### src/rtl/itcm_boot_ctrl.sv
`default_nettype none
// ============================================================================
//  Module   : itcm_boot_ctrl
//  Purpose  : UART boot loader for the core's instruction TCM. Receives a
//             framed image (MAGIC, 16-bit little-endian word count N, 4*N
//             payload bytes packed MSB-first, XOR checksum), writes it into
//             the ITCM, then releases the core from reset and hands the ITCM
//             port over to the core's fetch interface.
//  Ports    : clk, rst (async active-high)
//             rx_valid/rx_data          - received UART byte strobe
//             fetch_req/addr/gnt        - core fetch request / grant
//             fetch_rvalid/rdata        - fetch response (1 cycle after gnt)
//             bram_en/we/addr/wdata     - ITCM port (read data 1 cycle later)
//             bram_rdata                - ITCM read data
//             core_rst, boot_done, boot_err - boot status
//  Options  : `define BOOT_TIMEOUT_EN to abort a frame after TIMEOUT_CYCLES
//             cycles without a received byte.
//  Revision : 1.0 - initial release
// ============================================================================
module itcm_boot_ctrl #(
  parameter int          AW             = 14,
  parameter logic [7:0]  MAGIC          = 8'hA5,
  parameter int          TIMEOUT_CYCLES = 1000000
) (
  input  logic          clk,
  input  logic          rst,
  input  logic          rx_valid,
  input  logic [7:0]    rx_data,
  input  logic          fetch_req,
  input  logic [AW-1:0] fetch_addr,
  output logic          fetch_gnt,
  output logic          fetch_rvalid,
  output logic [31:0]   fetch_rdata,
  output logic          bram_en,
  output logic          bram_we,
  output logic [AW-1:0] bram_addr,
  output logic [31:0]   bram_wdata,
  input  logic [31:0]   bram_rdata,
  output logic          core_rst,
  output logic          boot_done,
  output logic          boot_err
);

  localparam logic [2:0] c_ST_IDLE = 3'd0;
  localparam logic [2:0] c_ST_LEN0 = 3'd1;
  localparam logic [2:0] c_ST_LEN1 = 3'd2;
  localparam logic [2:0] c_ST_DATA = 3'd3;
  localparam logic [2:0] c_ST_CSUM = 3'd4;
  localparam logic [2:0] c_ST_DONE = 3'd5;
  localparam logic [2:0] c_ST_ERR  = 3'd6;

  logic [2:0]    r_state;
  logic [2:0]    w_nstate;

  logic [15:0]   r_len;      // N, word count of the image
  logic [AW:0]   r_wcnt;     // one extra bit so N = 2**AW is representable
  logic [7:0]    r_csum;
  logic [1:0]    r_bcnt;     // byte position inside the current word
  logic [23:0]   r_word;     // first three bytes of the word being assembled
  logic          r_wr_en;
  logic [AW-1:0] r_wr_addr;
  logic [31:0]   r_wr_data;
  logic          r_rvalid;

  logic [15:0]   w_len_new;
  logic          w_len_bad;
  logic          w_last_word;
  logic          w_tmo;

  // Length as it will be once the high byte in LEN1 is latched.
  assign w_len_new   = {rx_data, r_len[7:0]};
  assign w_len_bad   = (w_len_new == 16'd0) || (32'(w_len_new) > 32'(2**AW));
  assign w_last_word = (32'(r_wcnt) + 32'd1) == 32'(r_len);

`ifdef BOOT_TIMEOUT_EN
  localparam int c_TW = $clog2(TIMEOUT_CYCLES + 1);

  logic [c_TW-1:0] r_tmo_cnt;
  logic            w_active;

  assign w_active = (r_state == c_ST_LEN0) || (r_state == c_ST_LEN1) ||
                    (r_state == c_ST_DATA) || (r_state == c_ST_CSUM);
  // Fires on the cycle that completes TIMEOUT_CYCLES idle cycles.
  assign w_tmo    = w_active && !rx_valid &&
                    (r_tmo_cnt == c_TW'(TIMEOUT_CYCLES - 1));

  always_ff @(posedge clk or posedge rst) begin
    if (rst) begin
      r_tmo_cnt <= '0;
    end else if (!w_active || rx_valid || w_tmo) begin
      r_tmo_cnt <= '0;
    end else begin
      r_tmo_cnt <= r_tmo_cnt + c_TW'(1);
    end
  end
`else
  // No timeout: the FSM waits for bytes indefinitely. The parameter is
  // still referenced so the interface is identical in both builds.
  assign w_tmo = (TIMEOUT_CYCLES < 0);
`endif

  // --------------------------------------------------------------------------
  // State register
  // --------------------------------------------------------------------------
  always_ff @(posedge clk or posedge rst) begin
    if (rst) begin
      r_state <= c_ST_IDLE;
    end else begin
      r_state <= w_nstate;
    end
  end

  // --------------------------------------------------------------------------
  // Next-state logic
  // --------------------------------------------------------------------------
  always_comb begin
    w_nstate = r_state;
    case (r_state)
      c_ST_IDLE, c_ST_ERR: begin
        if (rx_valid && (rx_data == MAGIC)) w_nstate = c_ST_LEN0;
      end
      c_ST_LEN0: begin
        if (rx_valid) w_nstate = c_ST_LEN1;
      end
      c_ST_LEN1: begin
        if (rx_valid) w_nstate = w_len_bad ? c_ST_ERR : c_ST_DATA;
      end
      c_ST_DATA: begin
        if (rx_valid && (r_bcnt == 2'd3) && w_last_word) w_nstate = c_ST_CSUM;
      end
      c_ST_CSUM: begin
        if (rx_valid) w_nstate = (rx_data == r_csum) ? c_ST_DONE : c_ST_ERR;
      end
      c_ST_DONE: w_nstate = c_ST_DONE;
      default:   w_nstate = c_ST_IDLE;
    endcase
    if (w_tmo) w_nstate = c_ST_ERR;
  end

  // --------------------------------------------------------------------------
  // Loader datapath: length, word packing, checksum, registered ITCM writes
  // --------------------------------------------------------------------------
  always_ff @(posedge clk or posedge rst) begin
    if (rst) begin
      r_len     <= '0;
      r_wcnt    <= '0;
      r_csum    <= '0;
      r_bcnt    <= '0;
      r_word    <= '0;
      r_wr_en   <= 1'b0;
      r_wr_addr <= '0;
      r_wr_data <= '0;
      r_rvalid  <= 1'b0;
    end else begin
      r_wr_en  <= 1'b0;
      r_rvalid <= fetch_gnt;
      if (rx_valid) begin
        case (r_state)
          c_ST_IDLE, c_ST_ERR: begin
            if (rx_data == MAGIC) begin
              r_wcnt <= '0;
              r_csum <= '0;
              r_bcnt <= '0;
              r_len  <= '0;
            end
          end
          c_ST_LEN0: r_len[7:0]  <= rx_data;
          c_ST_LEN1: r_len[15:8] <= rx_data;
          c_ST_DATA: begin
            r_csum <= r_csum ^ rx_data;
            r_bcnt <= r_bcnt + 2'd1;
            case (r_bcnt)
              2'd0: r_word[23:16] <= rx_data;
              2'd1: r_word[15:8]  <= rx_data;
              2'd2: r_word[7:0]   <= rx_data;
              default: begin
                // Word complete: present the write next cycle. The write
                // registers are separate from the byte path so a byte in the
                // following cycle is still accepted.
                r_wr_en   <= 1'b1;
                r_wr_addr <= r_wcnt[AW-1:0];
                r_wr_data <= {r_word, rx_data};
                r_wcnt    <= r_wcnt + (AW+1)'(1);
              end
            endcase
          end
          default: ;
        endcase
      end
    end
  end

  // --------------------------------------------------------------------------
  // Outputs: status and ITCM port ownership
  // --------------------------------------------------------------------------
  always_comb begin
    core_rst   = 1'b1;
    boot_done  = 1'b0;
    boot_err   = 1'b0;
    fetch_gnt  = 1'b0;
    bram_en    = r_wr_en;
    bram_we    = r_wr_en;
    bram_addr  = r_wr_addr;
    bram_wdata = r_wr_data;
    case (r_state)
      c_ST_DONE: begin
        core_rst  = 1'b0;
        boot_done = 1'b1;
        fetch_gnt = fetch_req;
        bram_en   = fetch_req;
        bram_we   = 1'b0;
        bram_addr = fetch_addr;
      end
      c_ST_ERR: boot_err = 1'b1;
      default: ;
    endcase
  end

  assign fetch_rvalid = r_rvalid;
  assign fetch_rdata  = bram_rdata;

endmodule
`default_nettype wire
### config.mk
export PLATFORM = asap7
export DESIGN_NAME = itcm_boot_ctrl
export DESIGN_NICKNAME = d
export VERILOG_FILES = /design/src/rtl/itcm_boot_ctrl.sv
export SDC_FILE = /design/constraint.sdc
export NUM_CORES = 1
export LEC_CHECK = 0
export BUFFER_PORTS_ARGS = -buffer_cell BUFx4_ASAP7_75t_R
export CORE_MARGIN = 1
export CORE_UTILIZATION = 57
export CORNER = TC
export CTS_CLUSTER_DIAMETER = 8
export DETAILED_ROUTE_END_ITERATION = 8
export GPL_TIMING_DRIVEN = 1
export PLACE_DENSITY = 0.92
export SLEW_MARGIN = 30
export SYNTH_ARGS = -nofsm -noshare
export SYNTH_HDL_FRONTEND = slang
export SYNTH_SLANG_ARGS = --single-unit
export TNS_END_PERCENT = 20
### constraint.sdc
# times in ps, capacitances in fF
create_clock -name clk -period 486 [get_ports clk]
set_input_delay 97.2 -clock clk [delete_from_list [all_inputs] [get_ports clk]]
set_output_delay 97.2 -clock clk [all_outputs]
set_load 2 [all_outputs]
==> metrics.cfg, run 1 <==
[clocking]
root_buffer = BUFx4
cts_tree = done
cts_resized = 0
clockBufferDepth = 2
cts.sinks = 116
cts_hold_buf = 0
path_clk_slew_ps = 14
numCtsBuffers = 17
htree_levels = 4
clock_latency_ps = 83

[detailed_routing]
first_pass_iters = 4
drcViolationCount = 0
ant_nets = 0
wire_per_inst_um = 1.897
viasPerCell = 6.965
vias = 6436
drt_wl_total_um = 1753
drtIter0Drc = 255

[place]
io_buffers = 78
hpwl_um = 1222
gp_congestion = 0.5418
dp_slack_ps = 49.56

[floorplanning]
start_util_pct = 58.29
ios = 143
fp.dieW_um = 14.91
rows = 47
die_y_um = 14.91
core_area_um2 = 163.1
dieArea_um2 = 222.4

[yosys]
synth_top_area_share_pct = 46.26
async_reset_ff_share_pct = 100.0
netlist_top_cells_area = DFFASRHQNx1 (46%), OA21x2 (9.0%), NAND2x1 (6.9%)
avgSynthCellArea_um2 = 0.1423
synthAdderAreaFrac_pct = 0
synth_xor_area_share_pct = 4.571
synth_ff_type = DFFASRHQNx1
synth_warnings = 1
seq_area_frac_synth_pct = 46.26
synth_area_um2 = 95.06
synth_comb_area_leader = compound AO/OA/AOI/OAI gates
synthTopCellsByCount = DFFASRHQNx1 (116), OA21x2 (84), NAND2x1 (75)
synth-simple-area-share_pct = 17.79
yosysTopAreaCell = DFFASRHQNx1
synth_cells = 668
synth-compound-area-share_pct = 21.84
synth-seq-cells = 116
synth.most_common_cell = DFFASRHQNx1
ys_types = 41

[sta]
hold_slack_ps = 44.15
rsz0062_at_grt = no
tightest_slew_ps = 197.7
setup_ws_ps = 36.13
fin_skew_ps = 5.248
hold_viol = 0
slew_viol_final = 0
fin_crit_sh_pct = 92.57
finalCriticalPeriod_ps = 449.9
finalSetupTns_ps = 0
fmax_mhz = 2223
slew_headroom_pct = 38.23
setup_viol = 0

[grt]
grt_pass1_wl_um = 2872
grt_usage_pct = 9.864
grt_util_m4_pct = 2.861
grt_overflow = 0
grt_pass1_vias = 5763
top_usage_layer = M2
grtUsagem3_pct = 18.71
grt_use_m2_pct = 23.64
grt_max_degree = 63

[pwr]
power_density_nw_per_um2 = 14020
max-vdd-ir-drop_mv = 3.518
leakagePower_nw = 78.68

[hold_path]
hold_class = primary input to flip-flop

[setup_path]
cp.arrival_ps = 353
worstPathBufferInverterCount = 3
cpMaxStageDelayCell = DFFASRHQNx1
critPathKind = flip-flop to output port
startpoint_type = flip-flop
worstPathMaxFanout = 32
cp.required_ps = 389
cp_top_family = buffers and inverters
slowest_delay_ps = 73
critPathCaptureType = output port
critical_path.cell_chain = INVx2, AND3x1, BUFx3, AND2x2, OR2x2, BUFx4

[outcome]
status = completed

[finish]
area_growth_syn_to_layout_pct = 16.92
drive_gt1_share_pct = 31.45
nFillCells = 741
fin_nets = 876
diodes = 0

[flow_run]
drv_cap = 0

## registers in the layout, summed over array words and instances (netlist names), 2 cells and up
| signal | count |
|---|---|
| r_wcnt | 15 |
| r_word | 24 |
| r_len | 16 |
| bram_wdata | 32 |
| r_wr_addr | 14 |
| r_bcnt | 2 |
| r_csum | 8 |
| r_state | 3 |
## placed cells by master (no fill, tap or decap), types with 6 or more instances in the layout
cell	Yosys	layout
INVx1	70	69
OR3x1	20	20
BUFx3	1	12
NOR2x1	21	21
NAND2x1	75	75
AO21x1	55	55
AO22x1	9	9
DFFASRHQNx1	116	116
AOI21x1	11	11
INVx3	0	6
AND3x1	28	28
AND4x1	7	7
BUFx4	0	79
TIEHIx1	1	116
XNOR2x2	22	22
OAI21x1	13	13
BUFx10	0	19
OA21x2	84	84
OA211x2	6	6
OAI22x1	10	10
## worst paths after layout
kind	cells after the start	slack (ps)	startpoint	endpoint
worst min-delay path	2	44	fetch_req	fetch_rvalid
min in group asynchronous	2	59	rst	fetch_rvalid
worst max-delay path	6	36	r_state[2]	bram_en
worst min register to register	1	60	r_wr_addr[1]	r_wr_addr[1]
worst max register to register	8	58	r_state[1]	r_wcnt[1]
max in group asynchronous	3	297	rst	bram_wdata[6]
## logic make-up after synthesis
| family | count (synthesis) |
|---|---|
| xor+xnor | 27 |
| simple gates | 181 |
| flops | 116 |
| other cells | 1 |
| buf+inv | 148 |
| compound gates | 195 |
## layout make-up
cell class              instances  area [um2]  share of cell area, %
inverters                      72       3.208                  2.886
clock buffers                  24       4.272                  3.844
repair buffers                 92       9.302                  8.369
flip-flops and latches        116       43.97                  39.56
well taps                      94       2.741                  2.466
clock inverters                 7      0.5540                 0.4985
tie cells                     116       5.074                  4.565
multi-input cells             403       42.02                  37.81
## metal layers
layer,vias to the layer above,wire [um]
M7,-,0
M6,0,0
M5,8,58
M4,98,237
M3,530,846
M2,3426,610
M1,2374,-
## through the flow
stage | utilization (%) | std cells | area, um2 | power, mW
finish | 68.15 | 924 | 111.1 | 1.558
global placement | 65.03 | 890 | 106.1 | 1.245
CTS | 68.04 | 922 | 111.0 | 1.557
global route | 68.15 | 924 | 111.1 | 1.609
detailed placement | 65.03 | 890 | 106.1 | 1.254
floorplan | - | 783 | 100.1 | 1.104
## report_power, final
group | total (mW) | internal, mW | switching, mW
clock | 0.300 | 0.183 | 0.117
combinational | 0.708 | 0.391 | 0.317
sequential | 0.551 | 0.448 | 0.103
total | 1.56 | 1.02 | 0.536
## timing repair
action | 4_1_cts | 5_1_grt
pin swaps | 0 | 0
gates cloned | 0 | 0
endpoints found under the setup margin | 16 | 7
setup buffers | 1 | 2
No activity file was read; power rests on OpenSTA's default activity.
==> inputs of run 2 (changes only) <==
- PLACE_DENSITY: 0.92 -> not set
- PLACE_DENSITY_LB_ADDON: not set -> 0.3
- RECOVER_POWER: not set -> 25
==> metrics.cfg, run 2 (synthesis gave the netlist of run 1 again) <==
[place]
dp_cells = 889  ; was 890
io_buffers = 78  ; unchanged
hpwl_um = 1296  ; was 1222 um
gp_congestion = 0.5733  ; was 0.5418
dp_slack_ps = 80.89  ; was 49.56 ps
placed_area_um2 = 106.1  ; about the same

[finish]
drive_gt1_share_pct = 31.24  ; was 31.45%
final_cells = 923  ; was 924
fin_nets = 874  ; was 876
final_area_um2 = 111.4  ; was 111.1 um2
diodes = 0  ; unchanged
largest_reg_flops = 32  ; unchanged
final_cell_mix = DFFASRHQNx1 (116), TIEHIx1 (116), OA21x2 (84), BUFx4 (79), NAND2x1 (75)  ; unchanged
area_growth_syn_to_layout_pct = 17.22  ; was 16.92%
nFillCells = 832  ; was 741

[pwr]
swShare_pct = 34.57  ; was 34.39%
p_seq_share_pct = 34.9  ; was 35.3%
switchingPower_mw = 0.5489  ; was 0.5359 mW
pwr-share-comb_pct = 44.6  ; was 45.4%
clkPwrFrac_pct = 20.5  ; was 19.2%
power_density_nw_per_um2 = 14250  ; was 14020 nW/um2
max-vdd-ir-drop_mv = 3.555  ; was 3.518 mV
leakagePower_nw = 79.28  ; was 78.68 nW
internal-power_mw = 1.039  ; was 1.022 mW

[floorplanning]
dieArea_um2 = 222.4  ; unchanged
rows = 47  ; unchanged
core_area_um2 = 163.1  ; unchanged
start_util_pct = 58.29  ; unchanged
fp.dieW_um = 14.91  ; unchanged
die_y_um = 14.91  ; unchanged
ios = 143  ; unchanged

[sta]
finalSetupTns_ps = 0  ; unchanged
setup_viol = 0  ; unchanged
tightest_slew_ps = 541.2  ; was 197.7 ps
slew_viol_final = 66  ; was 0
fmax_mhz = 2198  ; was 2223 MHz
rsz0062_at_grt = no  ; unchanged
hold_slack_ps = 43.99  ; was 44.15 ps
fin_skew_ps = 4.624  ; was 5.248 ps
setup_ws_ps = 30.96  ; was 36.13 ps
slew_headroom_pct = -69.13  ; was 38.23%
finalCriticalPeriod_ps = 455.0  ; was 449.9 ps
hold_viol = 0  ; unchanged
fin_crit_sh_pct = 93.63  ; was 92.57%

[outcome]
status = complete, but fails checks  ; was completed
violations = capacitance limit, slew limit

[clocking]
htree_levels = 4  ; unchanged
path_clk_slew_ps = 15  ; was 14 ps
numCtsBuffers = 17  ; unchanged
cts_tree = done  ; unchanged
cts.sinks = 116  ; unchanged
clock_latency_ps = 83  ; about the same
root_buffer = BUFx4  ; unchanged
clockBufferDepth = 2  ; unchanged
cts_hold_buf = 0  ; unchanged

[setup_path]
startpoint_type = flip-flop  ; unchanged
critPathKind = flip-flop to output port  ; unchanged
cp.required_ps = 389  ; about the same
reg2reg_slack_ps = 73  ; was 58 ps
cp.arrival_ps = 358  ; was 353 ps
critPathCaptureType = output port  ; unchanged
worstPathMaxFanout = 32  ; unchanged

[detailed_routing]
wire_per_inst_um = 1.979  ; was 1.897 um
drt_wl_total_um = 1827  ; was 1753 um
wl_m3_um = 881  ; was 846 um
vias = 6495  ; was 6436
first_pass_iters = 4  ; unchanged
wl_m2_um = 668  ; was 610 um
ant_nets = 0  ; unchanged
wl_m4_um = 217  ; was 237 um
drcViolationCount = 0  ; unchanged
drtIter0Drc = 114  ; was 255
viasPerCell = 7.037  ; was 6.965

[grt]
grt_max_degree = 66  ; was 63
grt_pass1_vias = 5932  ; was 5763
grt_usage_pct = 10.12  ; was 9.864%
grt_pass1_wl_um = 2944  ; was 2872 um
grt_overflow = 0  ; unchanged

[flow_run]
drv_cap = 1  ; was 0

[hold_path]
hold_class = primary input to flip-flop  ; unchanged

[run 2: cell count changes in the layout (fill, tap and decap cells not counted), sizes merged]
cell	before	now
BUF	116	114
INV	79	80
[run 2: worst max-delay path, cell delays in order (launching register included)]
cell and delay (ps):
DFFASRHQNx1 74, INVx2 27, AND3x1 29, BUFx3 49, AND2x2 40, OR2x2 20, BUFx4 24
[run 2: layer usage]
layer / GRT usage (%) / vias up / share of wire [%]
M1: - / 2371 / -
M4: 2.738 / 105 / 12
M2: 24.92 / 3565 / 37
M3: 19.10 / 448 / 48
M6: 0.08545 / 0 / 0.055
M5: 3.141 / 6 / 3.2
M7: 0 / - / 0
[run 2: path summary, 6_finish.rpt]
check	startpoint	end	cells past startpoint
worst min-delay path	fetch_req	fetch_rvalid	2
worst min register to register	r_wr_addr[6]	r_wr_addr[6]	1
worst max-delay path	r_state[2]	bram_en	6
worst max register to register	r_state[1]	r_wcnt[14]	7
max in group asynchronous	rst	r_state[1]	3
min in group asynchronous	rst	r_wr_addr[1]	2
[run 2: timing repair]
action / in CTS / in global routing
resized for setup: 0 / 0
endpoints found under the setup margin: 0 / 14
setup buffers: 0 / 2
[run 2: per-stage QoR]
step / total power [mW] / util [%]
CTS: 1.586 / 68.32
finish: 1.588 / 68.33
global placement: 1.249 / 65.05
detailed placement: 1.261 / 65.05
global route: 1.637 / 68.33
floorplan: 1.104 / -
[run 2: cell type report]
class	count	area, um2	area share (%)
Tie cell	116	5.074	4.553
Inverter	72	3.178	2.852
Clock inverter	8	0.7582	0.6804
Sequential cell	116	43.97	39.46
Tap cell	94	2.741	2.460
Timing Repair Buffer	90	9.113	8.177
Multi-Input combinational cell	403	42.02	37.71
Clock buffer	24	4.578	4.108
[run 2: power groups by stage]
stage / clock network [mW] / logic, mW / registers (mW)
after floorplan: 0 / 0.567 / 0.536
after global placement: 0 / 0.692 / 0.557
after detailed placement: 0 / 0.701 / 0.560
after CTS: 0.327 / 0.705 / 0.555
after global routing: 0.336 / 0.741 / 0.561
final: 0.326 / 0.708 / 0.554
==> inputs of run 3 (changes only) <==
- ABC_AREA: not set -> 1
==> metrics.cfg, run 3 <==
[clocking]
cts_tree = done  ; unchanged
root_buffer = BUFx4  ; unchanged
numCtsBuffers = 17  ; unchanged
path_clk_slew_ps = 14  ; was 15 ps
cts.sinks = 116  ; unchanged
cts_hold_buf = 0  ; unchanged
clock_latency_ps = 85  ; was 83 ps
htree_levels = 4  ; unchanged
clockBufferDepth = 2  ; unchanged

[sta]
fin_skew_ps = 6.248  ; was 4.624 ps
finalSetupTns_ps = 0  ; unchanged
setup_ws_ps = 17.64  ; was 30.96 ps
hold_viol = 0  ; unchanged
setup_viol = 0  ; unchanged
slew_headroom_pct = -16.74  ; was -69.13%
tightest_slew_ps = 373.6  ; was 541.2 ps
rsz0062_at_grt = no  ; unchanged
hold_slack_ps = 39.73  ; was 43.99 ps
slew_viol_final = 44  ; was 66
fin_crit_sh_pct = 96.37  ; was 93.63%
fmax_mhz = 2135  ; was 2198 MHz
finalCriticalPeriod_ps = 468.4  ; was 455.0 ps

[grt]
grt_overflow = 0  ; unchanged
grt_util_m4_pct = 3.118  ; was 2.738%
grt_usage_pct = 10.37  ; was 10.12%
top_usage_layer = M2  ; unchanged
grt_use_m2_pct = 23.98  ; was 24.92%
grt_pass1_vias = 6383  ; was 5932
grt_max_degree = 51  ; was 66
grtUsagem3_pct = 20.63  ; was 19.10%
grt_pass1_wl_um = 3114  ; was 2944 um

[yosys]
synth-seq-cells = 116  ; unchanged
netlist_top_cells_area = DFFASRHQNx1 (43%), NOR2x1 (8.6%), AO21x1 (8.4%)  ; was DFFASRHQNx1 (46%), OA21x2 (9.0%), NAND2x1 (6.9%)
synth_ff_type = DFFASRHQNx1  ; unchanged
avgSynthCellArea_um2 = 0.1339  ; was 0.1423 um2
ys_types = 27  ; was 41
synth_top_area_share_pct = 43.09  ; was 46.26%
yosysTopAreaCell = DFFASRHQNx1  ; unchanged
synth_cells = 762  ; was 668
synth_warnings = 1  ; unchanged
async_reset_ff_share_pct = 100.0  ; unchanged
synth.most_common_cell = DFFASRHQNx1  ; unchanged
synth_area_um2 = 102.0  ; was 95.06 um2
synthTopCellsByCount = DFFASRHQNx1 (116), INVx1 (109), NOR2x1 (100)  ; was DFFASRHQNx1 (116), OA21x2 (84), NAND2x1 (75)
seq_area_frac_synth_pct = 43.09  ; was 46.26%

[finish]
area_growth_syn_to_layout_pct = 16.15  ; was 17.22%
fin_util_pct = 67.17  ; was 68.33%
diodes = 0  ; unchanged
fin_nets = 971  ; was 874
nFillCells = 917  ; was 832
drive_gt1_share_pct = 19.98  ; was 31.24%
final_cells = 1024  ; was 923
largest_reg_flops = 32  ; unchanged
final_cell_mix = DFFASRHQNx1 (116), TIEHIx1 (116), INVx1 (109), NOR2x1 (100), AO21x1 (98)  ; was DFFASRHQNx1 (116), TIEHIx1 (116), OA21x2 (84), BUFx4 (79), NAND2x1 (75)

[detailed_routing]
ant_nets = 0  ; unchanged
vias = 6885  ; was 6495
drcViolationCount = 0  ; unchanged
drtIter0Drc = 120  ; was 114
wire_per_inst_um = 1.866  ; was 1.979 um
viasPerCell = 6.724  ; was 7.037
first_pass_iters = 4  ; unchanged
drt_wl_total_um = 1911  ; was 1827 um

[floorplanning]
core_area_um2 = 176.5  ; was 163.1 um2
dieArea_um2 = 236.5  ; was 222.4 um2
fp.dieW_um = 15.38  ; was 14.91 um
start_util_pct = 57.83  ; was 58.29%
ios = 143  ; unchanged
die_y_um = 15.38  ; was 14.91 um
rows = 49  ; was 47

[outcome]
status = complete, but fails checks  ; unchanged
violations = slew limit  ; was capacitance limit, slew limit

[flow_run]
drv_cap = 0  ; was 1

[setup_path]
r2r_cells = 10  ; was 7
cp.arrival_ps = 371  ; was 358 ps
critPathKind = flip-flop to output port  ; unchanged
cp.required_ps = 389  ; about the same
r2r-start = r_state[1]  ; unchanged
startpoint_type = flip-flop  ; unchanged
reg2reg_slack_ps = 81  ; was 73 ps
worstPathMaxFanout = 30  ; was 32
critPathCaptureType = output port  ; unchanged
reg2reg_to = r_wcnt[8]  ; was r_wcnt[14]

[pwr]
power_density_nw_per_um2 = 12150  ; was 14250 nW/um2
max-vdd-ir-drop_mv = 3.606  ; was 3.555 mV
leakagePower_nw = 85.96  ; was 79.28 nW

[hold_path]
hold_class = primary input to flip-flop  ; unchanged
worstHoldPathCells = 2  ; unchanged
hold_path_startpoint = fetch_req  ; unchanged
hold_end = fetch_rvalid  ; unchanged

[place]
gp_congestion = 0.5485  ; was 0.5733
hpwl_um = 1430  ; was 1296 um
dp_cells = 990  ; was 889
io_buffers = 78  ; unchanged
dp_slack_ps = 63.13  ; was 80.89 ps

==> run 3: how the worst max path moves through the flow <==
stage	endpoint	from	slack, ps	cells after the start
2_1_floorplan	bram_wdata[0]	rst	78	1
3_3_place_gp	r_bcnt[1]	rx_data[6]	70	9
3_5_place_dp	r_bcnt[1]	rx_data[6]	63	9
4_1_cts	bram_addr[13]	r_state[2]	15	6
5_1_grt	bram_addr[13]	r_state[0]	0.6	6
6_report	bram_addr[10]	r_state[0]	18	6
==> run 3: power breakdown <==
group | internal, mW | switching [mW] | total, mW
registers | 0.400 | 0.0780 | 0.478
logic | 0.302 | 0.349 | 0.651
clock network | 0.176 | 0.134 | 0.310
total | 0.879 | 0.561 | 1.44
==> run 3: cells by family (layout without fill, tap and decap cells) <==
group | Yosys count | in the layout | synth area share, %
DFF | 116 | 116 | 43.09
other | 1 | 116 | 0.04286
xor gates and xnor gates | 25 | 25 | 3.943
AOI/OAI and AO/OA | 182 | 182 | 18.50
and+or+nand+nor | 249 | 249 | 23.89
buffers and inverters | 189 | 238 | 10.53
==> run 3: metal layers <==
metal | wire [um] | vias up | part of all wire, %
M7 | 0 | - | 0
M6 | 1 | 0 | 0.052
M5 | 63 | 14 | 3.3
M4 | 211 | 109 | 11
M3 | 952 | 419 | 50
M2 | 682 | 3768 | 36
M1 | - | 2575 | -
==> run 3: what timing repair did <==
action,in CTS,in global routing
setup buffers,0,2
setup endpoints to repair,0,3
gates resized for setup,0,0
==> run 3: cell type report <==
| type | count | area (um2) | share of cell area, % |
|---|---|---|---|
| multi-input cells | 456 | 47.28 | 39.89 |
| flip-flops and latches | 116 | 43.97 | 37.10 |
| repair buffers | 88 | 8.821 | 7.442 |
| inverters | 118 | 5.293 | 4.465 |
| tie cells | 116 | 5.074 | 4.281 |
| clock buffers | 20 | 3.849 | 3.248 |
| well taps | 98 | 2.858 | 2.411 |
| clock inverters | 12 | 1.371 | 1.156 |
==> run 3: critical path, stage by stage (launching register included) <==
cell and delay (ps):
DFFASRHQNx1 81, INVx2 37, AND3x1 31, BUFx3 45, NOR2x1 23, AO21x1 25
BUFx4 27
==> run 3: per-stage QoR <==
stage | total power [mW] | area (um2)
floorplan | 0.9909 | 107.1
global placement | 1.126 | 113.2
detailed placement | 1.131 | 113.2
CTS | 1.441 | 118.4
global route | 1.493 | 118.5
finish | 1.440 | 118.5
